==> src/rtl/eight_bit_isa_pkg.sv <==
// eight_bit_isa_pkg
// Shared ISA definitions for the 8-bit processor. The sequencer, the
// instruction ROM and the ALU decoder all use these constants.
//   - instruction field bit positions: opcode[7:4], ra[3:2], rb[1:0]
//   - 4-bit opcode constants (add .. bshr, push/lda/ldb/out, illegal codes)
//   - register-field constants
//   - sequencer state encoding
//   - is_alu_op(): opcodes that are handed to the ALU and waited on
package eight_bit_isa_pkg;

    // Instruction field bit positions
    localparam int OPCODE_MSB = 7;
    localparam int OPCODE_LSB = 4;
    localparam int RA_MSB     = 3;
    localparam int RA_LSB     = 2;
    localparam int RB_MSB     = 1;
    localparam int RB_LSB     = 0;

    // Opcodes: 0x0-0x7 and 0xC-0xD go to the ALU
    localparam logic [3:0] OP_ADD  = 4'h0;
    localparam logic [3:0] OP_SUB  = 4'h1;
    localparam logic [3:0] OP_MUL  = 4'h2;
    localparam logic [3:0] OP_AND  = 4'h3;
    localparam logic [3:0] OP_OR   = 4'h4;
    localparam logic [3:0] OP_XOR  = 4'h5;
    localparam logic [3:0] OP_NOT  = 4'h6;
    localparam logic [3:0] OP_CMP  = 4'h7;
    localparam logic [3:0] OP_PUSH = 4'h8;
    localparam logic [3:0] OP_LDA  = 4'h9;
    localparam logic [3:0] OP_LDB  = 4'hA;
    localparam logic [3:0] OP_OUT  = 4'hB;
    localparam logic [3:0] OP_BSHL = 4'hC;
    localparam logic [3:0] OP_BSHR = 4'hD;
    localparam logic [3:0] OP_ILL0 = 4'hE;
    localparam logic [3:0] OP_ILL1 = 4'hF;

    // Register-file field values
    localparam logic [1:0] REG_R0 = 2'd0;
    localparam logic [1:0] REG_R1 = 2'd1;
    localparam logic [1:0] REG_R2 = 2'd2;
    localparam logic [1:0] REG_R3 = 2'd3;

    typedef enum logic [2:0] {
        ST_IDLE     = 3'd0,
        ST_FETCH    = 3'd1,
        ST_EXEC     = 3'd2,
        ST_WAIT_ALU = 3'd3,
        ST_DONE     = 3'd4,
        ST_ERROR    = 3'd5
    } seq_state_t;

    function automatic logic is_alu_op(input logic [3:0] op);
        return (op[3] == 1'b0) || (op == OP_BSHL) || (op == OP_BSHR);
    endfunction

endpackage

==> src/rtl/eight_bit_pc.sv <==
// eight_bit_pc
// 8-bit program counter.
//   clk    in  system clock, rising edge
//   rst_n  in  asynchronous active-low reset (pc -> 0)
//   clr    in  synchronous clear to 0 (has priority over inc)
//   inc    in  advance by one; ignored at 255 so the counter never wraps
//   pc     out current count
//   tc     out terminal count, high when pc == 255
module eight_bit_pc (
    input  logic       clk,
    input  logic       rst_n,
    input  logic       clr,
    input  logic       inc,
    output logic [7:0] pc,
    output logic       tc
);

    logic [7:0] pc_reg;

    always_ff @(posedge clk or negedge rst_n) begin
        if (!rst_n) begin
            pc_reg <= 8'd0;
        end else if (clr) begin
            pc_reg <= 8'd0;
        end else if (inc && !tc) begin
            pc_reg <= pc_reg + 8'd1;
        end
    end

    assign pc = pc_reg;
    assign tc = (pc_reg == 8'hFF);

endmodule

==> src/rtl/eight_bit_sequencer.sv <==
// eight_bit_sequencer
// Fetch/decode/execute controller for the 8-bit processor.
//   clk, rst_n         clock (rising edge), asynchronous active-low reset
//   start, prog        run request and program number (sampled in IDLE/DONE/ERROR)
//   prog_sel, address  program select and PC to the instruction ROM
//   instruction        combinational ROM data, captured into IR during FETCH
//   alu_op/reg_a/reg_b fields of the latched instruction
//   alu_start/alu_done ALU launch pulse and completion handshake
//   load_a/load_b/push/out_en  one-cycle register-file strobes
//   busy/done/error    run status
module eight_bit_sequencer
    import eight_bit_isa_pkg::*;
#(
    parameter int ALU_TIMEOUT = 16
) (
    input  logic       clk,
    input  logic       rst_n,
    input  logic       start,
    input  logic [1:0] prog,
    output logic [1:0] prog_sel,
    output logic [7:0] address,
    input  logic [7:0] instruction,
    output logic [3:0] alu_op,
    output logic       alu_start,
    input  logic       alu_done,
    output logic [1:0] reg_a,
    output logic [1:0] reg_b,
    output logic       load_a,
    output logic       load_b,
    output logic       push,
    output logic       out_en,
    output logic       busy,
    output logic       done,
    output logic       error
);

    localparam int CNT_W = $clog2(ALU_TIMEOUT + 1);

    seq_state_t       state_reg, state_next;
    logic [7:0]       ir_reg;
    logic [1:0]       prog_sel_reg;
    logic [CNT_W-1:0] tmo_cnt_reg;

    logic       pc_clr, pc_inc, pc_tc;
    logic [7:0] pc;
    logic [3:0] opcode;
    logic       op_is_alu;
    logic       tmo_last;

    assign opcode    = ir_reg[OPCODE_MSB:OPCODE_LSB];
    assign op_is_alu = is_alu_op(opcode);
    // Last allowed WAIT_ALU cycle: the counter reaches ALU_TIMEOUT on this edge.
    assign tmo_last  = (tmo_cnt_reg == CNT_W'(ALU_TIMEOUT - 1));

    eight_bit_pc u_pc (
        .clk   (clk),
        .rst_n (rst_n),
        .clr   (pc_clr),
        .inc   (pc_inc),
        .pc    (pc),
        .tc    (pc_tc)
    );

    always_ff @(posedge clk or negedge rst_n) begin
        if (!rst_n) begin
            state_reg <= ST_IDLE;
        end else begin
            state_reg <= state_next;
        end
    end

    // Next state and PC control. An instruction that completes at pc=255
    // has nowhere to go, so it ends the run in ERROR instead of wrapping.
    always_comb begin
        state_next = state_reg;
        pc_clr     = 1'b0;
        pc_inc     = 1'b0;
        case (state_reg)
            ST_IDLE, ST_DONE, ST_ERROR: begin
                if (start) begin
                    state_next = ST_FETCH;
                    pc_clr     = 1'b1;
                end
            end
            ST_FETCH: state_next = ST_EXEC;
            ST_EXEC: begin
                if (op_is_alu) begin
                    state_next = ST_WAIT_ALU;
                end else begin
                    case (opcode)
                        OP_LDA, OP_LDB, OP_PUSH: begin
                            if (pc_tc) begin
                                state_next = ST_ERROR;
                            end else begin
                                state_next = ST_FETCH;
                                pc_inc     = 1'b1;
                            end
                        end
                        OP_OUT:  state_next = ST_DONE;
                        default: state_next = ST_ERROR;
                    endcase
                end
            end
            ST_WAIT_ALU: begin
                if (alu_done) begin
                    if (pc_tc) begin
                        state_next = ST_ERROR;
                    end else begin
                        state_next = ST_FETCH;
                        pc_inc     = 1'b1;
                    end
                end else if (tmo_last) begin
                    state_next = ST_ERROR;
                end
            end
            default: state_next = ST_IDLE;
        endcase
    end

    // IR, program select and ALU timeout counter
    always_ff @(posedge clk or negedge rst_n) begin
        if (!rst_n) begin
            ir_reg       <= 8'd0;
            prog_sel_reg <= 2'd0;
            tmo_cnt_reg  <= '0;
        end else begin
            if ((state_reg == ST_IDLE || state_reg == ST_DONE || state_reg == ST_ERROR) && start) begin
                prog_sel_reg <= prog;
            end
            if (state_reg == ST_FETCH) begin
                ir_reg <= instruction;
            end
            if (state_reg == ST_EXEC) begin
                tmo_cnt_reg <= '0;
            end else if (state_reg == ST_WAIT_ALU && !alu_done) begin
                tmo_cnt_reg <= tmo_cnt_reg + CNT_W'(1);
            end
        end
    end

    // Strobes decode the registered state, so they are exactly one EXEC
    // cycle wide and fall asynchronously with reset.
    always_comb begin
        alu_start = 1'b0;
        load_a    = 1'b0;
        load_b    = 1'b0;
        push      = 1'b0;
        out_en    = 1'b0;
        if (state_reg == ST_EXEC) begin
            alu_start = op_is_alu;
            load_a    = (opcode == OP_LDA);
            load_b    = (opcode == OP_LDB);
            push      = (opcode == OP_PUSH);
            out_en    = (opcode == OP_OUT);
        end
    end

    assign busy     = (state_reg == ST_FETCH) || (state_reg == ST_EXEC) || (state_reg == ST_WAIT_ALU);
    assign done     = (state_reg == ST_DONE);
    assign error    = (state_reg == ST_ERROR);
    assign prog_sel = prog_sel_reg;
    assign address  = pc;
    assign alu_op   = opcode;
    assign reg_a    = ir_reg[RA_MSB:RA_LSB];
    assign reg_b    = ir_reg[RB_MSB:RB_LSB];

endmodule

==> config.mk <==
export PLATFORM = ihp-sg13g2
export DESIGN_NAME = eight_bit_sequencer
export DESIGN_NICKNAME = d
export VERILOG_FILES = /design/src/rtl/eight_bit_isa_pkg.sv /design/src/rtl/eight_bit_pc.sv /design/src/rtl/eight_bit_sequencer.sv
export SDC_FILE = /design/constraint.sdc
export NUM_CORES = 1
export LEC_CHECK = 0
export ABC_AREA = 1
export CORE_MARGIN = 22
export CORE_UTILIZATION = 48
export DETAILED_ROUTE_END_ITERATION = 7
export DONT_BUFFER_PORTS = 1
export PLACE_DENSITY = 0.65
export SLEW_MARGIN = 20
export SYNTH_ARGS = -nofsm -noshare
export SYNTH_HDL_FRONTEND = slang
export SYNTH_SLANG_ARGS = --single-unit
==> constraint.sdc <==
create_clock -name clk -period 1.4 [get_ports clk]
set_input_delay 0.14 -clock clk [delete_from_list [all_inputs] [get_ports clk]]
set_output_delay 0.14 -clock clk [all_outputs]
set_load 0.05 [all_outputs]
==> reports/qor.txt, run 1 <==
I/O pins: 40
Top post-synthesis cells by area: dfrbpq_1 (52%), nand2_1 (8.0%), mux2_1 (5.9%)
Setup ws final: 0.0955 ns
Die area: 0.0134 mm2
Post-DP HPWL: 3850 um
GRT Util Overall: 5.05%
Tap cells: 0
DR vias/cell: 6.22
CTS resizes: 0
Register Area: 0.00128 mm2
Grt Metal2 use: 12.4%
Sw Ratio: 38.6%
Routed WL: 4920 um
Initial DRT Pass Iterations: 4
Initial cell density of the core: 50.9%
Most frequent cell after synthesis: nand2_1
Unrepaired setup endpoints after global routing: no
Power Density: 1150 mW/mm2
Max-fanout violation count: 0
# fillers: 272
Clock Power Share: 9.7%
Status: completed
Syn nets: 172
Footprint of the multi-input gates: 0.00104 mm2
Crit path kind: register to register
TritonCTS Buffers: 5
Setup Fix Bufs, Post-CTS: 0
Area Overhead vs Synth: 11.2%
First-pass GRT wire length: 7600 um
Worst vdd ir: 10.7 mV
CP Launch Type: register
Sequential share of power: 53.4%
Most used DFF post-synth: dfrbpq_1
Critical Path, Cell by Cell: nand3_1 -> nor3_2 -> nand4_1 -> nand3_1 -> nand3_1 -> buf_2 -> nand2_1 -> nand2_1
DRC viols: 0
Skew final: 0.00673 ns
Yosys reg bits: 26
Core outline area: 0.00483 mm2
Synth top area share: 51.8%
Synthesized area: 0.00246 mm2
Final min period: 1.30 ns
Net Sw Power: 0.00121 W
Metal3 Use GR: 8.34%
Worst-path clk slew: 0.05 ns
Max Root-Sink Buffers: 2
WL per Instance: 26.0 um
Die Width: 116 um
Initial antenna violation count: 0
Leak: 142 nW
Pin count of the biggest net entering global routing: 27
Gpl congestion: 0.564
Dpl ws: 0.109 ns
Synthesized instance count: 158
Crit-path slowest cell: nand4_1
Clock sinks: 26
Worst path bufs/invs: 1
Share of layout cells above drive strength 1: 11.1%
CP arrival: 1.38 ns
Hold_buf cts: 0
PortBufs: 0
Via count: 1175
Diode count: 0
WP data required: 1.48 ns
Period utilization: 93.2%
ANT nets after route: 0
Root buffer cell: buf_4
Max-Slew Margin vs Limit: 80.8%
Final setup TNS: 0 ns
Internal: 0.00193 W
Number of max-cap violations: 0
Synth Warn #: 1
Die extent in y: 116 um
Critical Path Max Stage Delay: 0.21 ns
Final setup vio count: 0
Cell accounting for the most synthesized area: dfrbpq_1
FP Rows: 18
Unique masters post-synth: 20
Combinational power share: 36.9%
Number of global-route vias before repair: 1187
CTS tree: built
Crit path max fanout: 5
Most common cell on crit path: nand3_1
Top post-synthesis cells by count: nand2_1 (27), dfrbpq_1 (26), inv_1 (17), nor2_1 (17), nor3_1 (13)
Final hold viol count: 0
1st-iter DRT viols: 57
Max-slew violation count: 0
Register area share after synthesis: 51.8%
Syn_area_per_cell: 15.6 um2
Grt ovf: 0
H-tree depth: 2
Metal4 Use GR: 0%
Max Fclk: 767 MHz
CP delay by family, top: simple AND/OR/NAND/NOR gates
Worst Max-Slew Pin Slew: 0.482 ns
Setup crit end kind: register
Most crowded layer after global routing: Metal2
Post-layout net count: 202
Clk Latency, worst-skew pair: 0.20 ns
Hold Path Class: primary input to async pin
-- cell type report --
type                            count  share of cell area (%)
Clock inverter                      2                   0.398
Multi-Input combinational cell    110                    38.0
Inverter                           17                    3.52
Sequential cell                    26                    46.8
Clock buffer                        6                    2.92
Timing Repair Buffer               28                    8.36
-- power groups by stage --
| stage | combinational (W) | clock [W] | sequential [W] |
|---|---|---|---|
| after floorplan | 0.000643 | 0 | 0.00191 |
| after global placement | 0.00113 | 0 | 0.00168 |
| after detailed placement | 0.00115 | 0 | 0.00169 |
| after CTS | 0.00116 | 0.000313 | 0.00168 |
| after global routing | 0.00127 | 0.000338 | 0.00170 |
| final | 0.00116 | 0.000305 | 0.00168 |
-- routing by layer --
metal | share of wire [%] | routed length (um)
Metal2 | 51 | 2500
Metal3 | 47 | 2310
Metal4 | 2.1 | 101
Metal5 | 0 | 0
-- worst paths after layout --
| path | start | to | slack (ns) | depth (start not counted) |
|---|---|---|---|---|
| setup / recovery | u_pc.pc[0]$_DFFE_PN0P_ | u_pc.pc[2]$_DFFE_PN0P_ | 0.1 | 8 |
| hold / removal | rst_n | ir_reg[1]$_DFFE_PN0P_ | 0.04 | 0 |
| min in group clk | instruction[4] | ir_reg[4]$_DFFE_PN0P_ | 0.04 | 2 |
| hold reg to reg | tmo_cnt_reg[4]$_DFFE_PN0P_ | tmo_cnt_reg[4]$_DFFE_PN0P_ | 0.30 | 1 |
| max in group asynchronous | rst_n | prog_sel[0]$_DFFE_PN0P_ | 1.33 | 0 |
| setup reg to reg | u_pc.pc[0]$_DFFE_PN0P_ | u_pc.pc[2]$_DFFE_PN0P_ | 0.1 | 8 |
-- cell usage in the layout (no fill, tap or decap), drive strengths merged --
master  synthesis  routed
and2            1       1
inv            17      19
buf             5      34
nor2b           4       4
a22oi           2       2
nand3           8       8
nor2           17      17
nand2          28      28
nor3           14      14
nand2b          1       1
o21ai           8       8
dfrbpq         26      26
nand4          10      10
a21oi           7       7
nor4            2       2
mux2            8       8
-- stage by stage --
step                hold WS [ns]  cells  utilization (%)  instance area (um2)  power [W]
floorplan                  0.237    158                -                 2460    0.00255
global placement           0.244    181             54.3                 2630    0.00281
detailed placement         0.245    181             54.3                 2630    0.00284
CTS                       0.0338    189             56.2                 2720    0.00315
global route              0.0347    189             56.6                 2730    0.00331
finish                    0.0371    189             56.6                 2730    0.00314
-- logic make-up after synthesis --
logic type,share of synthesized area [%]
AOI/OAI and AO/OA,6.42
buffers and inverters,6.49
DFF,51.8
muxes,5.90
and+or+nand+nor,29.4
Power figures use the tool's default switching activity.
==> run 2, diff against run 1 <==
--- a/config.mk
+++ b/config.mk
@@ -7,10 +7,9 @@
 export LEC_CHECK = 0
 export ABC_AREA = 1
 export CORE_MARGIN = 22
-export CORE_UTILIZATION = 48
+export CORE_UTILIZATION = 45
 export DETAILED_ROUTE_END_ITERATION = 7
 export DONT_BUFFER_PORTS = 1
-export PLACE_DENSITY = 0.65
 export SLEW_MARGIN = 20
 export SYNTH_ARGS = -nofsm -noshare
 export SYNTH_HDL_FRONTEND = slang
==> run 2 against run 1 <==
- largest power group unchanged
- combinational power fell by 3%
- critical path type unchanged
- critical endpoint is now tmo_cnt_reg[4]$_DFFE_PN0P_
- cell count stayed put
- critical path depth is 2 higher
- worst setup slack gained 0.023 ns
- non-clock buffer count is 1 higher
- largest cell class unchanged
==> reports/qor.txt, run 2 (synthesis gave the netlist of run 1 again) <==
Area Overhead vs Synth: 10.3% (was 11.2%)
Max-slew violation count: 0 (unchanged)
Root buffer cell: buf_4 (unchanged)
Worst-path clk slew: 0.05 ns (about the same)
Core outline area: 0.00527 mm2 (was 0.00483 mm2)
Final setup vio count: 0 (unchanged)
Initial antenna violation count: 0 (unchanged)
WL per Instance: 25.3 um (was 26.0 um)
CP Launch Type: register (unchanged)
Commonest non-fill, non-tap cell in the layout: nand2_1 (unchanged)
Status: completed (unchanged)
Max Fclk: 780 MHz (was 767 MHz)
DR vias/cell: 6.16 (was 6.22)
Die area: 0.0139 mm2 (was 0.0134 mm2)
ANT nets after route: 0 (unchanged)
Grt ovf: 0 (unchanged)
Power Density: 1140 mW/mm2 (was 1150 mW/mm2)
Hold Path Class: primary input to async pin (unchanged)
WP data required: 1.48 ns (about the same)
Post-DP HPWL: 3810 um (was 3850 um)
Clk Latency, worst-skew pair: 0.20 ns (about the same)
DRC viols: 0 (unchanged)
Leak: 170 nW (was 142 nW)
Gpl congestion: 0.547 (was 0.564)
Internal reg-to-reg setup slack: 0.12 ns (was 0.1 ns)
GRT Util Overall: 4.95% (was 5.05%)
Clock sinks: 26 (unchanged)
Crit path max fanout: 6 (was 5)
CP arrival: 1.36 ns (was 1.38 ns)
Period utilization: 91.6% (was 93.2%)
Final hold viol count: 0 (unchanged)
Setup crit end kind: register (unchanged)
PortBufs: 0 (unchanged)
Post-layout net count: 203 (was 202)
I/O pins: 40 (unchanged)
1st-iter DRT viols: 93 (was 57)
Skew final: 0.00612 ns (was 0.00673 ns)
TritonCTS Buffers: 5 (unchanged)
Number of global-route vias before repair: 1153 (was 1187)
FP Rows: 19 (was 18)
Worst Max-Slew Pin Slew: 0.464 ns (was 0.482 ns)
Design Area, Final: 0.00271 mm2 (was 0.00273 mm2)
Setup Fix Bufs, Post-CTS: 0 (unchanged)
Routed WL: 4780 um (was 4920 um)
Max-Slew Margin vs Limit: 81.5% (was 80.8%)
Die extent in y: 118 um (was 116 um)
Worst vdd ir: 18.5 mV (was 10.7 mV)
Fin Hold WS: 0.0379 ns (was 0.0371 ns)
Pin count of the biggest net entering global routing: 27 (unchanged)
Share of layout cells above drive strength 1: 8.99% (was 11.1%)
Crit path kind: register to register (unchanged)
CTS tree: built (unchanged)
Final min period: 1.28 ns (was 1.30 ns)
Post-DP Area: 0.00261 mm2 (was 0.00263 mm2)
Max-fanout violation count: 0 (unchanged)
Unrepaired setup endpoints after global routing: no (unchanged)
Die Width: 118 um (was 116 um)
Tap cells: 0 (unchanged)
Design Power: 0.00309 W (was 0.00314 W)
Most frequent cells in the layout: nand2_1 (27), buf_1 (25), dfrbpq_1 (23) (was nand2_1 (27), buf_1 (23), dfrbpq_1 (23))
Initial DRT Pass Iterations: 4 (unchanged)
Via count: 1165 (was 1175)
Max Root-Sink Buffers: 2 (unchanged)
Number of max-cap violations: 0 (unchanged)
Diode count: 0 (unchanged)
Initial cell density of the core: 46.6% (was 50.9%)
First-pass GRT wire length: 7470 um (was 7600 um)
H-tree depth: 2 (unchanged)
## run 2: final cells by class
| class | instances | area [um2] |
|---|---|---|
| multi-input cells | 110 | 1040 |
| repair buffers | 29 | 218 |
| clock buffers | 5 | 72.6 |
| flip-flops and latches | 26 | 1280 |
| clock inverters | 2 | 10.9 |
| fillers | 310 | 2560 |
| inverters | 17 | 94.3 |
## run 2: final timing paths
check | end | from | cells past startpoint
setup / recovery | tmo_cnt_reg[4]$_DFFE_PN0P_ | state_reg[0]$_DFFE_PN0P_ | 10
max in group asynchronous | prog_sel[1]$_DFFE_PN0P_ | rst_n | 0
hold reg to reg | tmo_cnt_reg[4]$_DFFE_PN0P_ | tmo_cnt_reg[4]$_DFFE_PN0P_ | 1
hold / removal | ir_reg[6]$_DFFE_PN0P_ | rst_n | 0
setup reg to reg | tmo_cnt_reg[4]$_DFFE_PN0P_ | state_reg[0]$_DFFE_PN0P_ | 10
min in group clk | ir_reg[4]$_DFFE_PN0P_ | instruction[4] | 2
## run 2: worst max-delay path: stages (launching register included)
cell	delay, ns
dfrbpq_1	0.21
inv_1	0.10
nor3_1	0.15
inv_1	0.06
nor2_1	0.11
inv_1	0.08
nor2_1	0.12
nand2_1	0.10
nor2b_2	0.08
o21ai_1	0.07
a21oi_1	0.07
## run 2: metrics by stage
stage               setup TNS [ns]  utilization [%]  cells  setup slack [ns]
floorplan                   -0.119                -    158           -0.0593
detailed placement               0             49.6    182             0.124
global placement                 0             49.6    182             0.168
global route                     0             51.4    189            0.0115
finish                           0             51.4    189             0.118
CTS                              0             51.2    189            0.0378
## run 2: power breakdown
part           switching, W  internal, W  total [W]
clock              0.000155     0.000136   0.000292
combinational      0.000768     0.000355    0.00112
sequential         0.000265      0.00141    0.00168
total               0.00119      0.00190    0.00309
## run 2: routing by layer
layer	global-route usage, %	routed length, um	vias to the layer above
Metal2	11.9	2280	523
Metal5	0	0	-
Metal1	-	-	617
Metal4	0	130	0
Metal3	8.37	2370	25
## run 2: what timing repair did
item                                    4_1_cts  5_1_grt
endpoints found under the setup margin        0        5
hold buffers                                  0        0
resized for setup                             0        3
==> run 3, diff against run 2 <==
--- a/config.mk
+++ b/config.mk
@@ -6,10 +6,14 @@
 export NUM_CORES = 1
 export LEC_CHECK = 0
 export ABC_AREA = 1
+export CELL_PAD_IN_SITES_DETAIL_PLACEMENT = 1
+export CELL_PAD_IN_SITES_GLOBAL_PLACEMENT = 2
 export CORE_MARGIN = 22
-export CORE_UTILIZATION = 45
+export CORE_UTILIZATION = 38
 export DETAILED_ROUTE_END_ITERATION = 7
 export DONT_BUFFER_PORTS = 1
+export PLACE_DENSITY_LB_ADDON = 0.1
+export REMOVE_ABC_BUFFERS = 1
 export SLEW_MARGIN = 20
 export SYNTH_ARGS = -nofsm -noshare
 export SYNTH_HDL_FRONTEND = slang
==> constraint.sdc (replaced) <==
create_clock -name clk -period 1.4 [get_ports clk]
set_input_delay 0.14 -clock clk [delete_from_list [all_inputs] [get_ports clk]]
set_output_delay 0.14 -clock clk [all_outputs]
set_load 0.01 [all_outputs]
==> run 3 against run 2 <==
- first-iteration DRC count decreased by 48%
- core utilization down 9.8 points
- sequential power decreased by 4%
- critical endpoint is now push
- flip-flop and latch count unchanged
- hold slack better by 0.0019 ns
- via count shrank 2.4%
- power is 12% lower
- register-to-register slack gained 0.05 ns
- global-route usage increased by 0.062 points
==> reports/qor.txt, run 3 (synthesis gave the netlist of run 1 again) <==
Max-Slew Margin vs Limit: 86.3% (was 81.5%)
Clk Latency, worst-skew pair: 0.19 ns (was 0.20 ns)
Worst vdd ir: 9.86 mV (was 18.5 mV)
Skew final: 0.00513 ns (was 0.00612 ns)
Via count: 1137 (was 1165)
Worst Max-Slew Pin Slew: 0.344 ns (was 0.464 ns)
ANT nets after route: 0 (unchanged)
Tap cells: 0 (unchanged)
Number of global-route vias before repair: 1251 (was 1153)
# fillers: 466 (was 310)
FP Rows: 21 (was 19)
CP Launch Type: register (unchanged)
Max-fanout violation count: 0 (unchanged)
Clock sinks: 26 (unchanged)
Post-layout net count: 189 (was 203)
Crit path max fanout: 7 (was 6)
Metal2 WL: 3080 um (was 2280 um)
Final setup TNS: 0 ns (unchanged)
TritonCTS Buffers: 5 (unchanged)
Unrepaired setup endpoints after global routing: no (unchanged)
Max-slew violation count: 0 (unchanged)
Gpl congestion: 0.533 (was 0.547)
Routed wl Metal4: 19 um (was 130 um)
DR vias/cell: 6.50 (was 6.16)
PortBufs: 0 (unchanged)
Area Overhead vs Synth: 7.53% (was 10.3%)
Initial antenna violation count: 0 (unchanged)
Crit path kind: register to output port (was register to register)
Routed WL: 5390 um (was 4780 um)
Final min period: 1.32 ns (was 1.28 ns)
Die area: 0.0155 mm2 (was 0.0139 mm2)
Power Density: 1030 mW/mm2 (was 1140 mW/mm2)
Most frequent cells in the layout: nand2_1 (27), dfrbpq_1 (26), inv_1 (17) (was nand2_1 (27), buf_1 (25), dfrbpq_1 (23))
I/O pins: 40 (unchanged)
Status: completed (unchanged)
Die extent in y: 124 um (was 118 um)
Hold Path Class: primary input to async pin (unchanged)
DRC viols: 0 (unchanged)
WP data required: 1.26 ns (was 1.48 ns)
Max Fclk: 760 MHz (was 780 MHz)
1st-iter DRT viols: 48 (was 93)
Pin count of the biggest net entering global routing: 27 (unchanged)
Post-DP HPWL: 4170 um (was 3810 um)
Initial cell density of the core: 38.6% (was 46.6%)
Period utilization: 94.0% (was 91.6%)
CP arrival: 1.18 ns (was 1.36 ns)
First-pass GRT wire length: 8610 um (was 7470 um)
Final setup vio count: 0 (unchanged)
Number of max-cap violations: 0 (unchanged)
H-tree depth: 2 (unchanged)
Initial DRT Pass Iterations: 4 (unchanged)
Share of layout cells above drive strength 1: 9.14% (was 8.99%)
Hold_buf cts: 0 (unchanged)
Core outline area: 0.00636 mm2 (was 0.00527 mm2)
Design Power: 0.00273 W (was 0.00309 W)
Root buffer cell: buf_4 (unchanged)
WL per Instance: 30.8 um (was 25.3 um)
Final hold viol count: 0 (unchanged)
Commonest non-fill, non-tap cell in the layout: nand2_1 (unchanged)
Max Root-Sink Buffers: 2 (unchanged)
Die Width: 124 um (was 118 um)
Worst R2R Path Depth: 8 (was 10)
Diode count: 0 (unchanged)
Leak: 225 nW (was 170 nW)
Grt ovf: 0 (unchanged)
GRT Util Overall: 5.02% (was 4.95%)
Metal3 WL: 2290 um (was 2370 um)
CTS tree: built (unchanged)
Worst-path clk slew: 0.05 ns (about the same)
Setup crit end kind: output port (was register)
-- run 3: cell types whose count changed in the layout (fill, tap and decap cells not counted), moves of 2 or more --
| cell | previous run | this run |
|---|---|---|
| buf_1 | 25 | 12 |
| buf_2 | 4 | 0 |
| buf_4 | 5 | 7 |
| dfrbpq_1 | 23 | 26 |
| dfrbpq_2 | 3 | 0 |
| nor2_1 | 17 | 15 |
| nor2_2 | 0 | 2 |
-- run 3: layout make-up --
class                      instances  area [um2]  area share (%)
multi-input combinational        110        1050            39.7
inverter                          17        96.2            3.64
clock buffer                       5        72.6            2.75
sequential                        26        1270            48.2
clock inverter                     2        10.9           0.412
timing repair buffer              15         140            5.28
-- run 3: timing repair --
action                     in CTS  in global routing
setup buffers                   1                  1
setup endpoints to repair       1                 13
gates resized for setup         0                  6
pin swaps                       0                  0
-- run 3: through the flow --
step	cell area, um2	util (%)	hold slack (ns)	worst slack, ns	std cells
floorplan	2390	-	0.237	0.0192	153
global placement	2500	39.3	0.244	0.109	166
detailed placement	2500	39.3	0.244	-0.00513	166
CTS	2600	40.9	0.0317	0.0306	174
global route	2640	41.5	0.0333	0.00671	175
finish	2640	41.5	0.0398	0.0839	175
-- run 3: critical path: stages, from the launching register on --
cell and delay [ns]:
dfrbpq_1 0.21, inv_1 0.11, nor3_1 0.22, inv_2 0.14, nor4_1 0.30
-- run 3: metal layers --
layer	GRT usage (%)	share of wire [%]	up-vias
Metal1	-	-	587
Metal2	13.5	57	546
Metal3	7.37	42	4
Metal4	0	0.35	0
Metal5	0	0	-
-- run 3: path summary, 6_finish.rpt --
kind / slack (ns) / endpoint / from
min reg2reg: 0.31 / tmo_cnt_reg[4]$_DFFE_PN0P_ / tmo_cnt_reg[4]$_DFFE_PN0P_
max: 0.08 / push / state_reg[1]$_DFFE_PN0P_
max in group asynchronous: 1.33 / tmo_cnt_reg[3]$_DFFE_PN0P_ / rst_n
max reg2reg: 0.17 / u_pc.pc[5]$_DFFE_PN0P_ / u_pc.pc[2]$_DFFE_PN0P_
min in group clk: 0.04 / ir_reg[4]$_DFFE_PN0P_ / instruction[4]
min: 0.04 / tmo_cnt_reg[2]$_DFFE_PN0P_ / rst_n
-- run 3: where the power goes --
group          switching, W  internal (W)
sequential         0.000200       0.00140
combinational      0.000480      0.000346
clock              0.000161      0.000137
